$ cat src/rtl/wash_pkg.sv
// Shared definitions for the washing-machine controller: phase indices,
// phase-timer scheduler state encoding and default phase durations.
package wash_pkg;

  localparam logic [1:0] PH_WASH  = 2'd0;
  localparam logic [1:0] PH_RINSE = 2'd1;
  localparam logic [1:0] PH_DRY   = 2'd2;

  typedef enum logic [1:0] {
    ST_IDLE = 2'd0,
    ST_RUN  = 2'd1,
    ST_DONE = 2'd2
  } pts_state_e;

  localparam int DEF_WASH_TICKS  = 1800;
  localparam int DEF_RINSE_TICKS = 900;
  localparam int DEF_DRY_TICKS   = 1200;

endpackage

$ cat src/rtl/phase_timer_sched_if.sv
// Bus between the wash FSM phase logic and the shared phase-timer scheduler.
// Optional feature macro: PHASE_TIMER_PAUSE_EN adds the pause signal.
interface phase_timer_sched_if #(
  parameter int CNT_W = 12
);
  logic             tick_en;
  logic [2:0]       req;
  logic [2:0]       grant;
  logic [2:0]       done;
  logic             busy;
  logic [CNT_W-1:0] remaining;
`ifdef PHASE_TIMER_PAUSE_EN
  logic             pause;
`endif

  modport master (
    output tick_en,
    output req,
`ifdef PHASE_TIMER_PAUSE_EN
    output pause,
`endif
    input  grant,
    input  done,
    input  busy,
    input  remaining
  );

  modport slave (
    input  tick_en,
    input  req,
`ifdef PHASE_TIMER_PAUSE_EN
    input  pause,
`endif
    output grant,
    output done,
    output busy,
    output remaining
  );
endinterface

$ cat src/rtl/phase_timer_sched_rr_arb3.sv
// Combinational 3-way round-robin arbiter; the search starts at the index
// after 'last' and wraps. Outputs are zero / don't-care when req is zero.
module rr_arb3 (
  input  logic [2:0] req,
  input  logic [1:0] last,
  output logic [2:0] gnt_onehot,
  output logic [1:0] gnt_idx
);

  // Pick the first requester in rotated priority order.
  always_comb begin
    logic [1:0] o0, o1, o2;
    logic [3:0] req4;
    req4 = {1'b0, req};
    case (last)
      2'd0:    begin o0 = 2'd1; o1 = 2'd2; o2 = 2'd0; end
      2'd1:    begin o0 = 2'd2; o1 = 2'd0; o2 = 2'd1; end
      default: begin o0 = 2'd0; o1 = 2'd1; o2 = 2'd2; end
    endcase
    if (req4[o0])      gnt_idx = o0;
    else if (req4[o1]) gnt_idx = o1;
    else               gnt_idx = o2;
    gnt_onehot = (req != 3'b000) ? (3'b001 << gnt_idx) : 3'b000;
  end

endmodule

$ cat src/rtl/phase_timer_sched.sv
// Shared phase-timer scheduler: grants the single down-counter to one of
// WASH/RINSE/DRY round-robin, counts on tick_en and pulses done on completion.
// Optional feature macro: PHASE_TIMER_PAUSE_EN (pause holds the count).
module phase_timer_sched
  import wash_pkg::*;
#(
  parameter int CNT_W       = 12,
  parameter int WASH_TICKS  = DEF_WASH_TICKS,
  parameter int RINSE_TICKS = DEF_RINSE_TICKS,
  parameter int DRY_TICKS   = DEF_DRY_TICKS
) (
  input  logic             CLK,
  input  logic             nRESET,
  phase_timer_sched_if.slave bus
);

  if (WASH_TICKS < 1 || 64'(WASH_TICKS) >= (64'd1 << CNT_W)) begin : g_bad_wash
    $error("WASH_TICKS out of range for CNT_W");
  end
  if (RINSE_TICKS < 1 || 64'(RINSE_TICKS) >= (64'd1 << CNT_W)) begin : g_bad_rinse
    $error("RINSE_TICKS out of range for CNT_W");
  end
  if (DRY_TICKS < 1 || 64'(DRY_TICKS) >= (64'd1 << CNT_W)) begin : g_bad_dry
    $error("DRY_TICKS out of range for CNT_W");
  end

  pts_state_e       state;
  logic [2:0]       grant_r;
  logic [1:0]       gidx;
  logic [1:0]       last;
  logic [CNT_W-1:0] cnt;
  logic [CNT_W-1:0] load_val;
  logic [2:0]       arb_oh;
  logic [1:0]       arb_idx;
  logic             tick_ok;
  logic             owner_req;

  rr_arb3 u_arb (
    .req        (bus.req),
    .last       (last),
    .gnt_onehot (arb_oh),
    .gnt_idx    (arb_idx)
  );

`ifdef PHASE_TIMER_PAUSE_EN
  assign tick_ok = bus.tick_en & ~bus.pause;
`else
  assign tick_ok = bus.tick_en;
`endif

  // The granted requester is still asking; grant_r is one-hot in RUN/DONE.
  assign owner_req = |(bus.req & grant_r);

  // Duration for the phase the arbiter currently selects.
  always_comb begin
    case (arb_idx)
      PH_WASH:  load_val = CNT_W'(WASH_TICKS);
      PH_RINSE: load_val = CNT_W'(RINSE_TICKS);
      default:  load_val = CNT_W'(DRY_TICKS);
    endcase
  end

  // FSM, counter and last-served pointer; abort takes priority over the tick.
  always_ff @(posedge CLK) begin
    if (!nRESET) begin
      state   <= ST_IDLE;
      grant_r <= '0;
      gidx    <= '0;
      last    <= PH_DRY;
      cnt     <= '0;
    end else begin
      case (state)
        ST_IDLE: begin
          if (bus.req != 3'b000) begin
            state   <= ST_RUN;
            grant_r <= arb_oh;
            gidx    <= arb_idx;
            cnt     <= load_val;
          end
        end
        ST_RUN: begin
          if (!owner_req) begin
            state   <= ST_IDLE;
            grant_r <= '0;
            cnt     <= '0;
            last    <= gidx;
          end else if (tick_ok && cnt != '0) begin
            cnt <= cnt - CNT_W'(1);
            if (cnt == CNT_W'(1)) state <= ST_DONE;
          end
        end
        ST_DONE: begin
          state   <= ST_IDLE;
          grant_r <= '0;
          cnt     <= '0;
          last    <= gidx;
        end
        default: begin
          state   <= ST_IDLE;
          grant_r <= '0;
          cnt     <= '0;
        end
      endcase
    end
  end

  assign bus.grant     = grant_r;
  assign bus.done      = (state == ST_DONE) ? grant_r : 3'b000;
  assign bus.busy      = (state != ST_IDLE);
  assign bus.remaining = cnt;

endmodule

$ cat src/flat_wrapper.sv
// flat-port wrapper written by rule: the top's interface ports become plain ports
module phase_timer_sched_flat import wash_pkg::*;
#(
  parameter int CNT_W       = 12,
  parameter int WASH_TICKS  = DEF_WASH_TICKS,
  parameter int RINSE_TICKS = DEF_RINSE_TICKS,
  parameter int DRY_TICKS   = DEF_DRY_TICKS
)
  (CLK, nRESET, bus_tick_en, bus_req, bus_grant, bus_done, bus_busy, bus_remaining);
  phase_timer_sched_if #(.CNT_W(CNT_W)) bus_i ();
  input  logic CLK;
  input  logic nRESET;
  input wire logic [$bits(bus_i.tick_en)-1:0] bus_tick_en;
  input wire logic [$bits(bus_i.req)-1:0] bus_req;
  output wire logic [$bits(bus_i.grant)-1:0] bus_grant;
  output wire logic [$bits(bus_i.done)-1:0] bus_done;
  output wire logic [$bits(bus_i.busy)-1:0] bus_busy;
  output wire logic [$bits(bus_i.remaining)-1:0] bus_remaining;
  assign bus_i.tick_en = bus_tick_en;
  assign bus_i.req = bus_req;
  assign bus_grant = bus_i.grant;
  assign bus_done = bus_i.done;
  assign bus_busy = bus_i.busy;
  assign bus_remaining = bus_i.remaining;
  phase_timer_sched #(.CNT_W(CNT_W), .WASH_TICKS(WASH_TICKS), .RINSE_TICKS(RINSE_TICKS), .DRY_TICKS(DRY_TICKS)) u_core (.CLK(CLK), .nRESET(nRESET), .bus(bus_i));
endmodule
$ cat config.mk
export PLATFORM = asap7
export DESIGN_NAME = phase_timer_sched_flat
export DESIGN_NICKNAME = d
export VERILOG_FILES = /design/src/rtl/wash_pkg.sv /design/src/rtl/phase_timer_sched_if.sv /design/src/rtl/phase_timer_sched_rr_arb3.sv /design/src/rtl/phase_timer_sched.sv /design/src/flat_wrapper.sv
export SDC_FILE = /design/constraint.sdc
export NUM_CORES = 1
export LEC_CHECK = 0
export ABC_AREA = 1
export BUFFER_PORTS_ARGS = -buffer_cell BUFx3_ASAP7_75t_R
export CAP_MARGIN = 40
export CORE_MARGIN = 1
export CORE_UTILIZATION = 50
export CORNER = BC
export CTS_BUF_LIST = BUFx8_ASAP7_75t_R BUFx16f_ASAP7_75t_R
export DETAILED_ROUTE_END_ITERATION = 10
export PLACE_DENSITY = 0.83
export SLEW_MARGIN = 20
export SYNTH_ARGS = -nofsm -noshare
export SYNTH_HDL_FRONTEND = slang
export SYNTH_SLANG_ARGS = --single-unit
$ cat constraint.sdc
# times in ps, capacitances in fF
create_clock -name CLK -period 230 [get_ports CLK]
set_input_delay 46 -clock CLK [delete_from_list [all_inputs] [get_ports CLK]]
set_output_delay 46 -clock CLK [all_outputs]
set_load 5 [all_outputs]
$ cat asap7_excerpts/config.mk
# From asap7/config.mk (excerpt)
# A value set with ?= is a default, which the design's own settings replace.
export DONT_USE_CELLS          = *x1p*_ASAP7* *xp*_ASAP7*
export DONT_USE_CELLS          += SDF* ICG*
export MIN_ROUTING_LAYER       ?= M2
export MIN_CLK_ROUTING_LAYER   ?= M4
export MAX_ROUTING_LAYER       ?= M7
$ cat asap7_excerpts/tech.lef
# From asap7/lef/asap7_tech_1x_201209.lef (excerpt)
LAYER M1
  TYPE ROUTING ;
  DIRECTION VERTICAL ;
  PITCH 0.036 ;
  WIDTH 0.018 ;
END M1
LAYER M2
  TYPE ROUTING ;
  DIRECTION HORIZONTAL ;
  WIDTH 0.018 ;
  PITCH 0.045 0.036 ;
END M2
LAYER M3
  TYPE ROUTING ;
  DIRECTION VERTICAL ;
  PITCH 0.036 ;
  WIDTH 0.018 ;
END M3
LAYER M4
  TYPE ROUTING ;
  DIRECTION HORIZONTAL ;
  PITCH 0.048 ;
  WIDTH 0.024 ;
END M4
LAYER M5
  TYPE ROUTING ;
  DIRECTION VERTICAL ;
  PITCH 0.048 ;
  WIDTH 0.024 ;
END M5
LAYER M6
  TYPE ROUTING ;
  DIRECTION HORIZONTAL ;
  PITCH 0.064 ;
  WIDTH 0.032 ;
END M6
LAYER M7
  TYPE ROUTING ;
  DIRECTION VERTICAL ;
  PITCH 0.064 ;
  WIDTH 0.032 ;
  TYPE ROUTING ;
  DIRECTION VERTICAL ;
END M7
# From asap7/lef/asap7sc7p5t_28_R_1x_220121a.lef (excerpt)
SITE asap7sc7p5t
  CLASS CORE ;
  SIZE 0.054 BY 0.270 ;
END asap7sc7p5t
$ cat asap7_excerpts/setRC.tcl
# From asap7/setRC.tcl (excerpt)
# kohm/um and fF/um, for estimates until the routed wires are extracted.
set_layer_rc -layer M2 -resistance 4.62311E-02 -capacitance 1.84542E-01
set_layer_rc -layer M3 -resistance 3.63251E-02 -capacitance 1.53955E-01
set_layer_rc -layer M4 -resistance 2.03083E-02 -capacitance 1.89434E-01
set_layer_rc -layer M5 -resistance 1.93005E-02 -capacitance 1.71593E-01
set_layer_rc -layer M6 -resistance 1.18619E-02 -capacitance 1.76146E-01
set_layer_rc -layer M7 -resistance 1.25311E-02 -capacitance 1.47030E-01
set_wire_rc -signal -resistance 3.23151E-02 -capacitance 1.73323E-01
set_wire_rc -clock -resistance 5.13971E-02 -capacitance 1.44549E-01
$ cat asap7_excerpts/cells.lib
/* Excerpt of the cell library that the flow read, with its values unchanged. It holds, for a
   selection of cell families, the type with the most instances after synthesis of run 1. It also
   covers part of the worst setup path after synthesis of run 1. Delay tables are given for some
   arcs of that path, cut to the rows and columns near its slews and loads. Of an arc's conditions,
   only those that set its delay on the path are kept. Units and nominal conditions, the same in
   each file, are given once. Other cells, attributes and tables are omitted. */
/* asap7/lib/NLDM/asap7sc7p5t_AO_RVT_FF_nldm_211120.lib.gz */
library (asap7sc7p5t_AO_RVT_FF_nldm_211120) {
  delay_model : table_lookup;
  capacitive_load_unit (1,ff);
  leakage_power_unit : "1pW";
  time_unit : "1ps";
  voltage_unit : "1V";
  nom_temperature : 0;
  nom_voltage : 0.77;
  operating_conditions (PVT_0P77V_0C) {
    process : 1;
    temperature : 0;
    voltage : 0.77;
  }
  lu_table_template (delay_template_7x7_x1) {
    variable_1 : input_net_transition;
    variable_2 : total_output_net_capacitance;
  }
  cell (AOI21x1_ASAP7_75t_R) {
    area : 0.11664;
    pin (Y) {
      direction : output;
      function : "(!A1 * !B) + (!A2 * !B)";
      timing () {
        related_pin : "B";
        timing_sense : negative_unate;
        timing_type : combinational;
        when : "(A1 * !A2)";
        cell_rise (delay_template_7x7_x1) {
          index_1 ("10, 20");
          index_2 ("0.36, 0.72");
          values ( \
            "8.05003, 9.04459", \
            "10.1169, 11.4443" \
          );
        }
      }
    }
    pin (A1) {
      direction : input;
      capacitance : 1.23979;
    }
    pin (A2) {
      direction : input;
      capacitance : 1.08977;
    }
    pin (B) {
      direction : input;
      capacitance : 1.24162;
    }
  }
}
/* asap7/lib/NLDM/asap7sc7p5t_INVBUF_RVT_FF_nldm_220122.lib.gz */
library (asap7sc7p5t_INVBUF_RVT_FF_nldm_211120) {
  lu_table_template (delay_template_7x7_x1) {
    variable_1 : input_net_transition;
    variable_2 : total_output_net_capacitance;
  }
  cell (BUFx12f_ASAP7_75t_R) {
    area : 0.26244;
    pin (Y) {
      direction : output;
      function : "A";
      timing () {
        related_pin : "A";
        timing_sense : positive_unate;
        timing_type : combinational;
        cell_rise (delay_template_7x7_x1) {
          index_1 ("10, 20, 40");
          index_2 ("5.76, 11.52, 23.04");
          values ( \
            "13.2901, 15.1454, 18.3575", \
            "15.7783, 17.655, 20.8807", \
            "19.1883, 21.0962, 24.3763" \
          );
        }
      }
    }
    pin (A) {
      direction : input;
      capacitance : 2.60175;
    }
  }
  cell (INVx1_ASAP7_75t_R) {
    area : 0.04374;
    leakage_power () {
      value : 32.6162;
    }
    pin (Y) {
      direction : output;
      function : "!A";
    }
    pin (A) {
      direction : input;
      capacitance : 0.683716;
    }
  }
}
/* asap7/lib/NLDM/asap7sc7p5t_SIMPLE_RVT_FF_nldm_211120.lib.gz */
library (asap7sc7p5t_SIMPLE_RVT_FF_nldm_250407) {
  lu_table_template (delay_template_7x7) {
    variable_1 : input_net_transition;
    variable_2 : total_output_net_capacitance;
  }
  cell (NAND2x1_ASAP7_75t_R) {
    area : 0.08748;
    cell_leakage_power : 73.0228;
    leakage_power () {
      value : 73.0228;
    }
    pin (Y) {
      direction : output;
      function : "(!A) + (!B)";
      timing () {
        related_pin : "A";
        timing_sense : negative_unate;
        timing_type : combinational;
        cell_rise (delay_template_7x7) {
          index_1 ("20, 40");
          index_2 ("1.44, 2.88, 5.76");
          values ( \
            "14.6909, 18.764, 26.4519", \
            "19.5726, 24.8797, 33.49" \
          );
        }
      }
    }
    pin (A) {
      direction : input;
      capacitance : 1.07898;
    }
    pin (B) {
      direction : input;
      capacitance : 1.08055;
    }
  }
  cell (NOR2x1_ASAP7_75t_R) {
    area : 0.08748;
    cell_leakage_power : 45.8729;
    leakage_power () {
      value : 45.8729;
    }
    pin (Y) {
      direction : output;
      function : "(!A * !B)";
    }
    pin (A) {
      direction : input;
      capacitance : 1.08944;
    }
    pin (B) {
      direction : input;
      capacitance : 1.10419;
    }
  }
  cell (NOR2x2_ASAP7_75t_R) {
    area : 0.1458;
    pin (Y) {
      direction : output;
      function : "(!A * !B)";
      timing () {
        related_pin : "A";
        timing_sense : negative_unate;
        timing_type : combinational;
        cell_fall (delay_template_7x7) {
          index_1 ("10, 20, 40");
          index_2 ("5.76, 11.52");
          values ( \
            "13.7471, 20.5541", \
            "16.8879, 23.7455", \
            "21.8272, 29.9906" \
          );
        }
      }
    }
    pin (A) {
      direction : input;
      capacitance : 2.10831;
    }
    pin (B) {
      direction : input;
      capacitance : 2.22658;
    }
  }
}
/* asap7/lib/NLDM/asap7sc7p5t_SEQ_RVT_FF_nldm_220123.lib */
library (asap7sc7p5t_SEQ_RVT_FF_nldm_220123) {
  lu_table_template (delay_template_7x7) {
    variable_1 : input_net_transition;
    variable_2 : total_output_net_capacitance;
  }
  cell (DFFHQNx1_ASAP7_75t_R) {
    area : 0.2916;
    pin (QN) {
      direction : output;
      function : "IQN";
      timing () {
        related_pin : "CLK";
        timing_sense : non_unate;
        timing_type : rising_edge;
        cell_fall (delay_template_7x7) {
          index_1 ("5, 10, 20");
          index_2 ("1.44, 2.88, 5.76, 11.52");
          values ( \
            "35.789, 41.5655, 50.4255, 65.2031", \
            "37.3171, 43.095, 51.954, 66.7169", \
            "40.0331, 45.8049, 54.6668, 69.46" \
          );
        }
      }
    }
    pin (CLK) {
      direction : input;
      capacitance : 0.52201;
    }
    pin (D) {
      direction : input;
      capacitance : 0.62135;
    }
    ff (IQN,IQNN) {
      clocked_on : "CLK";
      next_state : "!D";
    }
  }
}
# Word-level counts from Yosys, hierarchy flattened
# Cells that the tools add are included.
[word_totals]
regBits = 21
inputBits = 6
out_inout_bits = 19
wordCells = 58
[classes]
add_sub_neg = 1
order_cmp = 2
n_eq_ne = 9
shifts = 1
n_mux = 25
n_bitwise = 1
reduce_logical = 14
[ops]
columns = ["op", "n"]
rows = [
  ["12-bit two-way mux", 3],
  ["12-bit case mux with 2 select lines", 1],
  ["11-bit case mux with 2 select lines", 1],
  ["2-bit case mux with 2 select lines", 5],
  ["2-bit two-way mux", 7],
  ["12-bit by 1-bit equality test with 1-bit output, second input constant", 1],
  ["12-bit nonzero test", 1],
  ["12-bit by 1-bit subtractor with 12-bit output, second input constant", 1],
  ["3-bit two-way mux", 3],
  ["2-bit AND reduction", 4],
  ["2-bit by 1-bit equality test with 1-bit output, second input constant", 3],
  ["2-bit logical NOT", 3],
  ["2-bit by 3-bit less-than comparator with 1-bit output, second input constant", 2],
  ["3-bit inequality test, second input constant", 2],
  ["3-bit case mux with 2 select lines", 1],
  ["1-bit binary-select mux with 2-bit select", 2],
  ["2-bit nonzero test", 2],
  ["3-bit AND", 1],
  ["3-bit AND reduction", 1],
  ["3-bit nonzero test", 1],
  ["3-bit OR reduction", 1],
  ["1-bit by 2-bit << shifter with 3-bit output, first input constant", 1],
  ["2-bit equality test, second input constant", 1],
  ["1-bit two-way mux", 2],
  ["3 further kinds", 3],
]

# Logic depth before layout (Yosys ltp)
# Gate-level depths: netlist of run 1.
[depth]
word_depth = 10
mapped_depth = 9
depth_no_buf = 9

# By module
# From an unflattened synthesis of run 1, not the netlist that was laid out.
[hier_totals]
hier_cells = 203
area_unflattened_um2 = 23.401
[by_module_without_submodules]
columns = ["mod", "n_inst", "cells_per_inst", "area_per_inst_um2", "seq_area_each_um2"]
rows = [
  ["phase_timer_sched", 1, 176, 20.689, 6.124],
  ["rr_arb3", 1, 27, 2.712, 0.000],
]

# Worst setup path after synthesis of run 1
# Ideal clock, no wire load.
[synth_timing]
path_type = "register to register"
from = "reg u_core.cnt[0] (netlist: u_core.bus.remaining[0])"
to = "reg u_core.cnt[10] (netlist: u_core.bus.remaining[10])"
setup_ps = 14.9
t_arrival_ps = 192.1
t_required_ps = 215.1
path_slack_ps = 22.9
path_stages_with_launch = 9
n_path_buf = 1
period_less_slack_ps = 207.1
cell_sequence = "DFFHQNx1 NAND2x2 NOR2x2 NAND2x1 OAI21x1 NAND2x2 BUFx12f OAI21x1 AOI21x1"
[synth_via]
elab_chain_cells = 4
word_cells_on_any_way = 8
cone_classes = "1 x add/sub; 1 x eq/ne; 3 x mux; 3 x reduce/logical"
[synth_lines]
columns = ["element", "line", "rtl"]
rows = [
  ["from (decl)", "phase_timer_sched.sv:31", "logic [CNT_W-1:0] cnt;"],
  ["from (signal assigned)", "phase_timer_sched.sv:78", "cnt <= load_val;"],
  ["from (signal assigned)", "phase_timer_sched.sv:88", "cnt <= cnt - CNT_W'(1);"],
  ["12-bit by 1-bit subtractor with 12-bit output / 12-bit nonzero test (equally long branches)", "phase_timer_sched.sv:88, phase_timer_sched.sv:87", ""],
  ["12-bit two-way mux / 1-bit logical AND (equally long branches)", "phase_timer_sched.sv:87", "end else if (tick_ok && cnt != '0) begin"],
  ["12-bit two-way mux / 3-bit inequality test (equally long branches)", "--", ""],
  ["12-bit case mux with 2 select lines / 2-bit AND reduction (equally long branches)", "--", ""],
]
# Several ways; a longest one is shown, not always the timed one. The select of a mux whose other input is x is not followed.
# A chain may end at the register's enable or synchronous reset.

# Final worst setup path of run 1
[layout_timing]
from = "reg u_core.cnt[0] (netlist: u_core.bus.remaining[0])"
to = "reg u_core.cnt[7] (netlist: u_core.bus.remaining[7])"
# The elaborated chain is that of the path after synthesis.

# Cells and area after synthesis of run 1, for the excerpt's cell types
[synth_cells_by_type]
columns = ["lib_cell", "n", "total_area_um2"]
rows = [
  ["NAND2x1", 31, 2.712],
  ["INVx1", 28, 1.225],
  ["NOR2x1", 25, 2.187],
  ["AOI21x1", 22, 2.566],
  ["DFFHQNx1", 21, 6.124],
  ["BUFx12f", 1, 0.262],
  ["NOR2x2", 1, 0.146],
  ["types not in the excerpt (19)", 56, 6.546],
  ["all cells", 185, 21.768],
]

# Cell delays on the worst setup path before layout of run 1
# Ideal clock, no wire load.
[synth_launch]
path_type = "register to register"
launch_clock_arrival_ps = 0.0
[synth_path_arcs]
columns = ["lib_cell", "pins", "edge_in_out", "input_transition_ps", "output_load_fF", "arc_delay_ps", "t_out_ps"]
rows = [
  ["DFFHQNx1", "CLK -> QN", "rise -> fall", 0.0, 4.44, 44.8, 44.8],
  ["NAND2x2", "A -> Y", "fall -> rise", 32.0, 3.64, 18.9, 63.7],
  ["NOR2x2", "A -> Y", "rise -> fall", 21.5, 5.98, 17.5, 81.2],
  ["NAND2x1", "A -> Y", "fall -> rise", 21.6, 5.63, 26.7, 107.9],
  ["OAI21x1", "A1 -> Y", "rise -> fall", 39.9, 4.40, 19.1, 127.0],
  ["NAND2x2", "B -> Y", "fall -> rise", 27.0, 10.39, 26.0, 153.0],
  ["BUFx12f", "A -> Y", "rise -> rise", 38.7, 11.26, 20.8, 173.8],
  ["OAI21x1", "A2 -> Y", "rise -> fall", 11.1, 1.24, 8.3, 182.1],
  ["AOI21x1", "B -> Y", "fall -> rise", 15.3, 0.62, 10.0, 192.1],
]
[synth_capture]
t_arrival_ps = 192.1
t_required_ps = 215.1
path_slack_ps = 22.9

==> summary.txt, run 1 <==
Placement
  – HPWL Detailed: 303 um
  – Final GP Congestion: 0.492
  – PortBufs: 24
  – DP Area: 25.1 um^2

Synth
  – Post-synth net total: 191
  – Mapped Area: roughly 22 um^2
  – Synth area leader: DFFHQNx1
  – Top-area cell type share of the netlist area: between 20 and 30%
  – Synth Register Bits: 21
  – Syn Inst Count: 185
  – Synth cell types: 26
  – Area contributors post-synth: DFFHQNx1 (28%), NAND2x1 (12%), AOI21x1 (12%)
  – Avg Inst Size Synth: 0.118 um^2
  – Share of the yosys chip area belonging to registers: around 28%
  – Ys flop type: DFFHQNx1
  – FFs w/ async S/R, synth: 0%
  – Synth warnings: 1

Clock tree
  – Inserted Clock Buffers: 3
  – H-tree levels: 1
  – Root Driver: BUFx8
  – Post-CTS sizing: 0
  – Worst-Skew Late Latency: around 34 ps
  – Hold_buf cts: 0
  – Post-CTS Setup Bufs: 0
  – Clock transition at path regs: 12 ps
  – CTS tree: done
  – CTS max path bufs: 2
  – Sink Count: 21

Run status
  – Status: finished clean

Setup path
  – Levels on crit path: 8
  – R2R depth: 8
  – CP max stage cell: DFFHQNx1
  – Nature of the critical path startpoint: register
  – Crit-path cells: NAND2x2 > NOR2x2 > NAND2x1 > OAI21x1 > NAND2x2 > BUFx6f > OAI21x1 > AOI21x1
  – Crit end category: register
  – Crit path buffers/inverters: 1
  – Kind of cell adding the most delay to the critical path: simple AND/OR/NAND/NOR gates
  – Critical Path RT: roughly 260 ps
  – Worst EP arrival: 233 ps
  – Worst path max stage delay: 49 ps
  – CP Max Fanout: 9
  – Crit Path Category: register to register

Timing
  – Final setup vio count: 0
  – Max Slew Vio Count: 0
  – Unrepaired setup endpoints after global routing: no
  – FMAX: 4.84 GHz
  – Setup TNS: 0 ps
  – Post-route minimum period: 207 ps
  – Clk_skew: 1.44 ps
  – Tightest Pin Transition: 62.4 ps
  – Hold Vio Cnt, Final: 0
  – Slew margin rel.: 80.5%
  – Period Utilization, post-route: approximately 90%

Finish
  – Final Cell Area: 25.7 um^2
  – Most frequent cells in the layout: NAND2x1 (31), INVx1 (29), BUFx3 (27), NOR2x1 (25), AOI21x1 (22)
  – Final nets: 220
  – Area Growth Syn to Fin: 17.9%
  – Layout cell share with drive strength beyond 1: 24.9%
  – Commonest non-fill, non-tap cell in the layout: NAND2x1
  – N_diodes: 0

GRT
  – Vias in the first global route: 1461
  – Grt M3 use: 13.4%
  – Gr busiest metal: M2
  – Grt M2 use: 13.4%
  – First-pass GRT wire length: 617 um
  – M4 Use GR: 1.76%
  – Largest net degree at the start of global routing: 12
  – Total GRT Usage: 6.34%
  – Remaining Overflow, GRT: 0

Hold path
  – Hold path depth: 3
  – Hold WC Path Type: input pin to register

Route
  – Post-DRT Antenna Nets: 0
  – Initial DRC count: 12
  – Vias per inst: 5.72
  – WL per Instance: 1.43 um
  – Drt total wl: roughly 370 um
  – First-pass DRT Iterations: 2
  – # DRC: 0
  – Vias: 1493

Run
  – Max cap viols: 0

Floorplan
  – Die width: 8.60 um
  – IO Count: 25
  – Core Region: approximately 42 um^2
  – Std-Cell Rows: 24
  – Initial core utilization: 51.4%
  – Die Height: 8.60 um
  – Total die area: between 70 and 80 um^2

Power
  – P_leak: 15.5 nW
  – PD cells: roughly 23000 nW/um^2
  – Max IR drop VDD: 4.91 mV
-- synthesized netlist by cell type, types with 2 or more instances --
master     n
AOI211x1   2
INVx1     28
AOI22x1    2
DFFHQNx1  21
INVx2      2
AO21x1     5
NAND2x2    5
AND2x2     2
XOR2x2     5
NAND2x1   31
NOR2x1    25
OA21x2     5
AOI21x1   22
BUFx3      2
OAI21x1   17
-- stage by stage --
step           power [mW]  hold slack (ps)  std cells  util, %  setup WS (ps)
6_report            0.589             34.0        261     60.6           23.5
3_5_place_dp        0.488             38.1        257     59.3           22.0
3_3_place_gp        0.486             38.7        257     59.3           22.5
5_1_grt             0.606             34.7        261     60.6           15.0
2_1_floorplan       0.439             35.8        185        -           22.9
4_1_cts             0.591             33.6        261     60.6           23.8
-- per-layer routing --
layer,wire length (um),share of wire [%],vias up
M5,9,2.4,0
M4,17,4.6,13
M1,-,-,641
M6,0,0,0
M3,189,51,45
M7,0,0,-
M2,157,42,794
-- worst register-to-register path, stage delays in order, from the launching register on --
cell and delay (ps):
DFFHQNx1 49, NAND2x2 21, NOR2x2 19, NAND2x1 18
OAI21x1 17, NAND2x2 28, BUFx6f 24, OAI21x1 10
AOI21x1 11
-- sequential cells by signal, summed over array words and instances (netlist names) --
register	count
u_core.last	2
u_core.bus.grant	3
u_core.bus.remaining	12
u_core.state	2
u_core.gidx	2
-- where the power goes --
group | internal (mW) | switching [mW] | total, mW
sequential | 0.171 | 0.0201 | 0.192
clock | 0.0603 | 0.0464 | 0.107
combinational | 0.111 | 0.180 | 0.291
-- kinds of logic (layout without fill, tap and decap cells) --
logic type	count (synthesis)	after routing	share of synthesized area, %
compound gates	54	54	28.8
xor+xnor	5	5	3.68
buf+inv	35	63	9.18
flops	21	21	28.1
simple gates	70	70	30.2
-- cell type report --
class	count	area, um^2
Timing Repair Buffer	28	2.51
Clock inverter	1	0.0437
Tap cell	48	1.40
Clock buffer	3	0.525
Sequential cell	21	6.12
Multi-Input combinational cell	129	13.6
Inverter	31	1.41
Fill cell	252	16.7
-- final timing paths --
kind,startpoint,end,slack [ps]
worst max-delay path,u_core.bus.remaining[0],u_core.bus.remaining[7],23
worst min-delay path,nRESET,u_core.bus.remaining[2],34
worst max register to register,u_core.bus.remaining[0],u_core.bus.remaining[7],23
worst min register to register,u_core.bus.remaining[11],u_core.bus.remaining[11],39
(Power assumes the default switching activity.)
==> inputs of run 2 (changes only) <==
==> constraint.sdc (replaced) <==
# times in ps, capacitances in fF
create_clock -name CLK -period 230 [get_ports CLK]
set_input_delay 11.5 -clock CLK [delete_from_list [all_inputs] [get_ports CLK]]
set_output_delay 11.5 -clock CLK [all_outputs]
set_load 5 [all_outputs]
==> summary.txt, run 2 (same netlist as run 1, synthesis figures left out) <==
Run status
  – Status: finished clean

Setup path
  – R2r startpoint: u_core.bus.remaining[0]
  – R2r setup slk: 26 ps (+3 ps)
  – Critical Path RT: 252 ps (-4 ps)
  – Worst EP arrival: 226 ps (-7 ps)
  – Crit Path Category: register to register
  – R2R depth: 8 (unchanged)
  – FF-to-FF End: u_core.bus.remaining[6]
  – Nature of the critical path startpoint: register
  – Crit end category: register
  – CP Max Fanout: 9 (unchanged)

Route
  – Post-DRT Antenna Nets: 0 (unchanged)
  – Initial DRC count: 10 (-2)
  – M3 WL: 178 um (-5.8%)
  – M4 routed WL: 23 um (+35%)
  – Vias: 1542 (+3.3%)
  – Top Layer Used: M5
  – # DRC: 0 (unchanged)
  – Vias per inst: 5.91 (+3.3%)
  – WL M2: 150 um (-4.5%)
  – First-pass DRT Iterations: 2 (unchanged)
  – WL per Instance: 1.38 um (-3.5%)
  – Drt total wl: 360 um (-3.5%)

Clock tree
  – CTS tree: done
  – Clock transition at path regs: 13 ps (about the same)
  – Inserted Clock Buffers: 3 (unchanged)
  – Worst-Skew Late Latency: 34 ps (about the same)
  – CTS max path bufs: 2 (unchanged)
  – Sink Count: 21 (unchanged)
  – Post-CTS Setup Bufs: 0 (unchanged)
  – Root Driver: BUFx8
  – H-tree levels: 1 (unchanged)

Hold path
  – Hold WC Path Type: input pin to register
  – Hold path depth: 4 (+1)
  – Min-Delay Endpoint: u_core.bus.remaining[5]
  – Min-Delay Startpoint: nRESET

Timing
  – Hold Vio Cnt, Final: 0 (unchanged)
  – Setup TNS: 0 ps (unchanged)
  – Max Slew Vio Count: 0 (unchanged)
  – Slew margin rel.: 73.5% (-7.1 points)
  – Unrepaired setup endpoints after global routing: no
  – Final setup vio count: 0 (unchanged)
  – Tightest Pin Transition: 85.0 ps (+22.6 ps)
  – Post-route minimum period: 204 ps (-2.86 ps)
  – Period Utilization, post-route: 88.6% (-1.2 points)
  – Clk_skew: 1.49 ps (+0.0522 ps)
  – FMAX: 4.91 GHz (+1.4%)

Placement
  – HPWL Detailed: 300 um (-0.83%)
  – Final GP Congestion: 0.488 (-0.97%)
  – Placed insts: 256 (-0.39%)
  – PortBufs: 24 (unchanged)

Floorplan
  – Std-Cell Rows: 24 (unchanged)
  – Die Height: 8.60 um (unchanged)
  – Core Region: 42.3 um^2 (unchanged)
  – Die width: 8.60 um (unchanged)
  – IO Count: 25 (unchanged)
  – Initial core utilization: 51.4% (unchanged)
  – Total die area: 73.9 um^2 (unchanged)

GRT
  – First-pass GRT wire length: 617 um (unchanged)
  – Total GRT Usage: 6.28% (-0.065 points)
  – Largest net degree at the start of global routing: 13 (+1)
  – Remaining Overflow, GRT: 0 (unchanged)
  – Vias in the first global route: 1460 (-0.068%)

Finish
  – Most frequent cells in the layout: NAND2x1 (31), INVx1 (28), BUFx3 (26), NOR2x1 (25), AOI21x1 (22)
  – Layout cell share with drive strength beyond 1: 25.4% (+0.47 points)
  – Commonest non-fill, non-tap cell in the layout: NAND2x1
  – Number of flip-flops in the largest register: 12 (unchanged)
  – Final nets: 220 (unchanged)
  – Non-Filler Instances: 261 (unchanged)
  – Area Growth Syn to Fin: 17.9% (unchanged)
  – N_diodes: 0 (unchanged)

Power
  – PD cells: 23000 nW/um^2 (about the same)
  – Max IR drop VDD: 4.16 mV (-15%)
  – P_leak: 15.5 nW (about the same)

Run
  – Max cap viols: 0 (unchanged)
## run 2: cell count changes in the layout (fill, tap and decap cells not counted)
cell   change
BUFx3      -1
BUFx2      +1
INVx2      +1
INVx1      -1
## run 2: worst max-delay path by stage
stage	startpoint	to	slack, ps	cells after the start
2_1_floorplan	u_core.bus.remaining[0]	u_core.bus.remaining[10]	23	8
3_3_place_gp	u_core.bus.remaining[0]	u_core.bus.remaining[7]	28	8
3_5_place_dp	u_core.bus.remaining[0]	u_core.bus.remaining[2]	25	8
4_1_cts	u_core.bus.remaining[0]	u_core.bus.remaining[4]	27	8
5_1_grt	u_core.bus.remaining[4]	u_core.bus.remaining[6]	20	8
6_report	u_core.bus.remaining[0]	u_core.bus.remaining[6]	26	8
## run 2: routing by layer
layer | track usage (%) | vias up
M1 | - | 641
M2 | 13.8 | 828
M3 | 13.0 | 59
M4 | 1.87 | 14
M5 | 1.49 | 0
M6 | 0 | 0
M7 | 0 | -
## run 2: power by group
group / leakage (nW) / switching (mW) / internal [mW] / total [mW]
logic: 11.6 / 0.179 / 0.111 / 0.290
registers: 3.38 / 0.0197 / 0.171 / 0.191
clock network: 0.489 / 0.0474 / 0.0607 / 0.108
total: 15.5 / 0.247 / 0.343 / 0.589
## run 2: layout make-up
| type | count | area [um^2] |
|---|---|---|
| sequential | 21 | 6.12 |
| inverter | 31 | 1.41 |
| timing repair buffer | 28 | 2.49 |
| multi-input combinational | 129 | 13.6 |
| fill | 251 | 16.7 |
| clock buffer | 3 | 0.525 |
| clock inverter | 1 | 0.0583 |
| tap | 48 | 1.40 |
## run 2: critical path: stages (launching register included)
cell and delay, ps:
DFFHQNx1 49, NAND2x2 20, NOR2x2 18, NAND2x1 18, OAI21x1 16, NAND2x2 27
BUFx6f 23, NAND2x1 9, AOI21x1 8
## run 2: through the flow
step | hold WS [ps] | util, % | setup slack (ps) | power, mW | instance area [um^2]
after global routing | 11.8 | 60.6 | 20.0 | 0.607 | 25.7
after floorplan | 30.0 | - | 22.9 | 0.439 | 21.8
final | 10.2 | 60.6 | 26.3 | 0.589 | 25.7
after global placement | 35.6 | 59.1 | 28.1 | 0.485 | 25.0
after detailed placement | 36.0 | 59.1 | 24.7 | 0.486 | 25.0
after CTS | 10.8 | 60.6 | 27.1 | 0.591 | 25.7
## run 2: repair_timing
action                                 in CTS  in global routing
hold buffers                                1                  0
resized for setup                           0                  0
endpoints found under the hold margin       8                  0
==> inputs of run 3 (changes only) <==
Settings changed: ABC_AREA 1 to default.
==> summary.txt, run 3 <==
Run status
  – Status: finished clean

Timing
  – Post-route minimum period: 195 ps (-8.55 ps)
  – Setup TNS: 0 ps (unchanged)
  – Final setup vio count: 0 (unchanged)
  – Tightest Pin Transition: 56.6 ps (-28.4 ps)
  – Slew margin rel.: 82.3% (+8.9 points)
  – Clk_skew: 1.66 ps (+0.169 ps)
  – Unrepaired setup endpoints after global routing: no
  – Max Slew Vio Count: 0 (unchanged)
  – Hold Vio Cnt, Final: 0 (unchanged)
  – FMAX: 5.13 GHz (+4.4%)
  – Period Utilization, post-route: 84.8% (-3.7 points)

Clock tree
  – Post-CTS sizing: 0 (unchanged)
  – Sink Count: 21 (unchanged)
  – CTS max path bufs: 2 (unchanged)
  – Inserted Clock Buffers: 3 (unchanged)
  – H-tree levels: 1 (unchanged)
  – Hold_buf cts: 1 (unchanged)
  – Clock transition at path regs: 12 ps (about the same)
  – Post-CTS Setup Bufs: 0 (unchanged)
  – Root Driver: BUFx8
  – Worst-Skew Late Latency: 35 ps (about the same)
  – CTS tree: done

Finish
  – Layout cell share with drive strength beyond 1: 39.5% (+14 points)
  – Final nets: 192 (-13%)
  – Area Growth Syn to Fin: 17.4%
  – N_diodes: 0 (unchanged)
  – Number of flip-flops in the largest register: 12 (unchanged)
  – Most frequent cells in the layout: BUFx3 (27), INVx1 (21), DFFHQNx1 (21), NAND2x1 (16), AO21x1 (14)
  – Commonest non-fill, non-tap cell in the layout: BUFx3

Synth
  – Most frequent cell after synthesis: DFFHQNx1
  – Area contributors post-synth: DFFHQNx1 (31%), NAND2x1 (7.0%), AO21x1 (6.1%)
  – Syn Inst Count: 160 (-14%)
  – Post-synth net total: 166 (-13%)
  – Ys flop type: DFFHQNx1
  – Top cells by count, synth: DFFHQNx1 (21), INVx1 (20), NAND2x1 (16), AO21x1 (14), AND3x1 (10)
  – Mapped Area: 20.0 um^2 (-8.3%)
  – Synth warnings: 1 (unchanged)
  – Synth area leader: DFFHQNx1
  – Synth cell types: 35 (+35%)
  – Share of the yosys chip area belonging to registers: 30.7% (+2.5 points)
  – Synth Register Bits: 21 (unchanged)
  – FFs w/ async S/R, synth: 0% (unchanged)
  – Avg Inst Size Synth: 0.125 um^2 (+6.0%)
  – Top-area cell type share of the netlist area: 30.7% (+2.5 points)

Power
  – PD cells: 20000 nW/um^2 (-13%)
  – Total power: 0.468 mW (-21%)
  – Max IR drop VDD: 5.92 mV (+42%)
  – P_leak: 15.0 nW (-2.9%)

Route
  – First-pass DRT Iterations: 2 (unchanged)
  – WL per Instance: 1.74 um (+26%)
  – Top Layer Used: M5
  – M4 routed WL: 36 um (+57%)
  – # DRC: 0 (unchanged)
  – Vias per inst: 6.92 (+17%)
  – Initial DRC count: 29 (+19)
  – M3 WL: 207 um (+16%)
  – WL M2: 141 um (-6.0%)
  – Vias: 1599 (+3.7%)
  – Drt total wl: 401 um (+11%)
  – Post-DRT Antenna Nets: 0 (unchanged)

Setup path
  – Origin of the worst setup path: u_core.bus.remaining[1]
  – Crit end category: register
  – FF-to-FF End: u_core.bus.remaining[7]
  – R2r setup slk: 35 ps (+9 ps)
  – Crit path capture: u_core.bus.remaining[7]
  – Worst EP arrival: 218 ps (-8 ps)
  – CP Max Fanout: 8 (-1)
  – Crit Path Category: register to register
  – R2R depth: 6 (-2)
  – Critical Path RT: 253 ps (about the same)
  – Nature of the critical path startpoint: register
  – R2r startpoint: u_core.bus.remaining[1]

GRT
  – Vias in the first global route: 1533 (+5.0%)
  – First-pass GRT wire length: 665 um (+7.8%)
  – Total GRT Usage: 7.52% (+1.2 points)
  – Largest net degree at the start of global routing: 23 (+10)
  – Remaining Overflow, GRT: 0 (unchanged)

Floorplan
  – Core Region: 38.9 um^2 (-8.1%)
  – Die width: 8.32 um (-3.3%)
  – Die Height: 8.32 um (-3.3%)
  – IO Count: 25 (unchanged)
  – Initial core utilization: 51.3% (-0.10 points)
  – Std-Cell Rows: 23 (-4.2%)
  – Total die area: 69.2 um^2 (-6.4%)

Placement
  – HPWL Detailed: 310 um (+3.2%)
  – PortBufs: 24 (unchanged)
  – Final GP Congestion: 0.490 (+0.57%)

Hold path
  – Hold WC Path Type: input pin to register

Run
  – Max cap viols: 0 (unchanged)
run 3: cell types whose count changed after synthesis, sizes merged, moves of 4 or more:
cell,previous run,this run
AND2,2,8
AND3,1,11
AND4,1,6
AO21,5,14
AO32,0,6
AOI21,22,3
INV,31,24
NAND2,36,16
NOR2,26,6
OA211,0,8
OAI21,17,2
XNOR2,0,4
XOR2,5,0
run 3: logic make-up (layout without fill, tap and decap cells):
group	Yosys count	after routing	synth area share, %
AO/OA/AOI/OAI	47	47	28.1
XOR/XNOR	4	4	3.21
buffers and inverters	31	56	10.2
flip-flops	21	21	30.7
AND/OR/NAND/NOR	57	57	27.8
run 3: worst min-delay path by stage:
stage / start / end / slack, ps / cells past startpoint
floorplan: nRESET / u_core.bus.grant[0] / 18 / 2
global placement: nRESET / u_core.last[1] / 32 / 2
detailed placement: nRESET / u_core.last[1] / 33 / 2
CTS: nRESET / u_core.last[1] / 7 / 3
global route: nRESET / u_core.last[1] / 8 / 3
finish: nRESET / u_core.last[1] / 9 / 3
run 3: layout make-up:
cell class	count	area, um^2
Inverter	24	1.15
Timing Repair Buffer	28	2.43
Multi-Input combinational cell	108	11.8
Sequential cell	21	6.12
Clock buffer	3	0.525
Fill cell	204	15.5
Tap cell	46	1.34
Clock inverter	1	0.0437
run 3: metal layers:
metal  vias to the layer above  track usage [%]
M3                          97             16.5
M4                          16             2.56
M7                           -                0
M6                           0                0
M5                           0             2.37
M1                         615                -
M2                         871             14.9
run 3: power breakdown:
group	internal (mW)	total (mW)	switching [mW]
clock	0.0603	0.105	0.0448
sequential	0.158	0.174	0.0156
combinational	0.0887	0.189	0.101
run 3: through the flow:
| stage | hold WS, ps | setup WS, ps | cell area (um^2) | cells | util (%) |
|---|---|---|---|---|---|
| 6_report | 8.74 | 34.9 | 23.4 | 231 | 60.2 |
| 5_1_grt | 8.03 | 30.1 | 23.4 | 231 | 60.2 |
| 4_1_cts | 7.08 | 35.9 | 23.4 | 231 | 60.2 |
| 3_5_place_dp | 32.7 | 32.6 | 22.8 | 226 | 58.6 |
| 2_1_floorplan | 17.8 | 31.5 | 20.0 | 160 | - |
| 3_3_place_gp | 32.1 | 32.9 | 22.8 | 226 | 58.6 |
run 3: worst max-delay path: stages (launching register included):
cell and delay [ps]:
DFFHQNx1 50, AND4x1 35, BUFx3 23, AND4x2 29
XNOR2x2 22, AOI22x1 9, AOI221x1 14
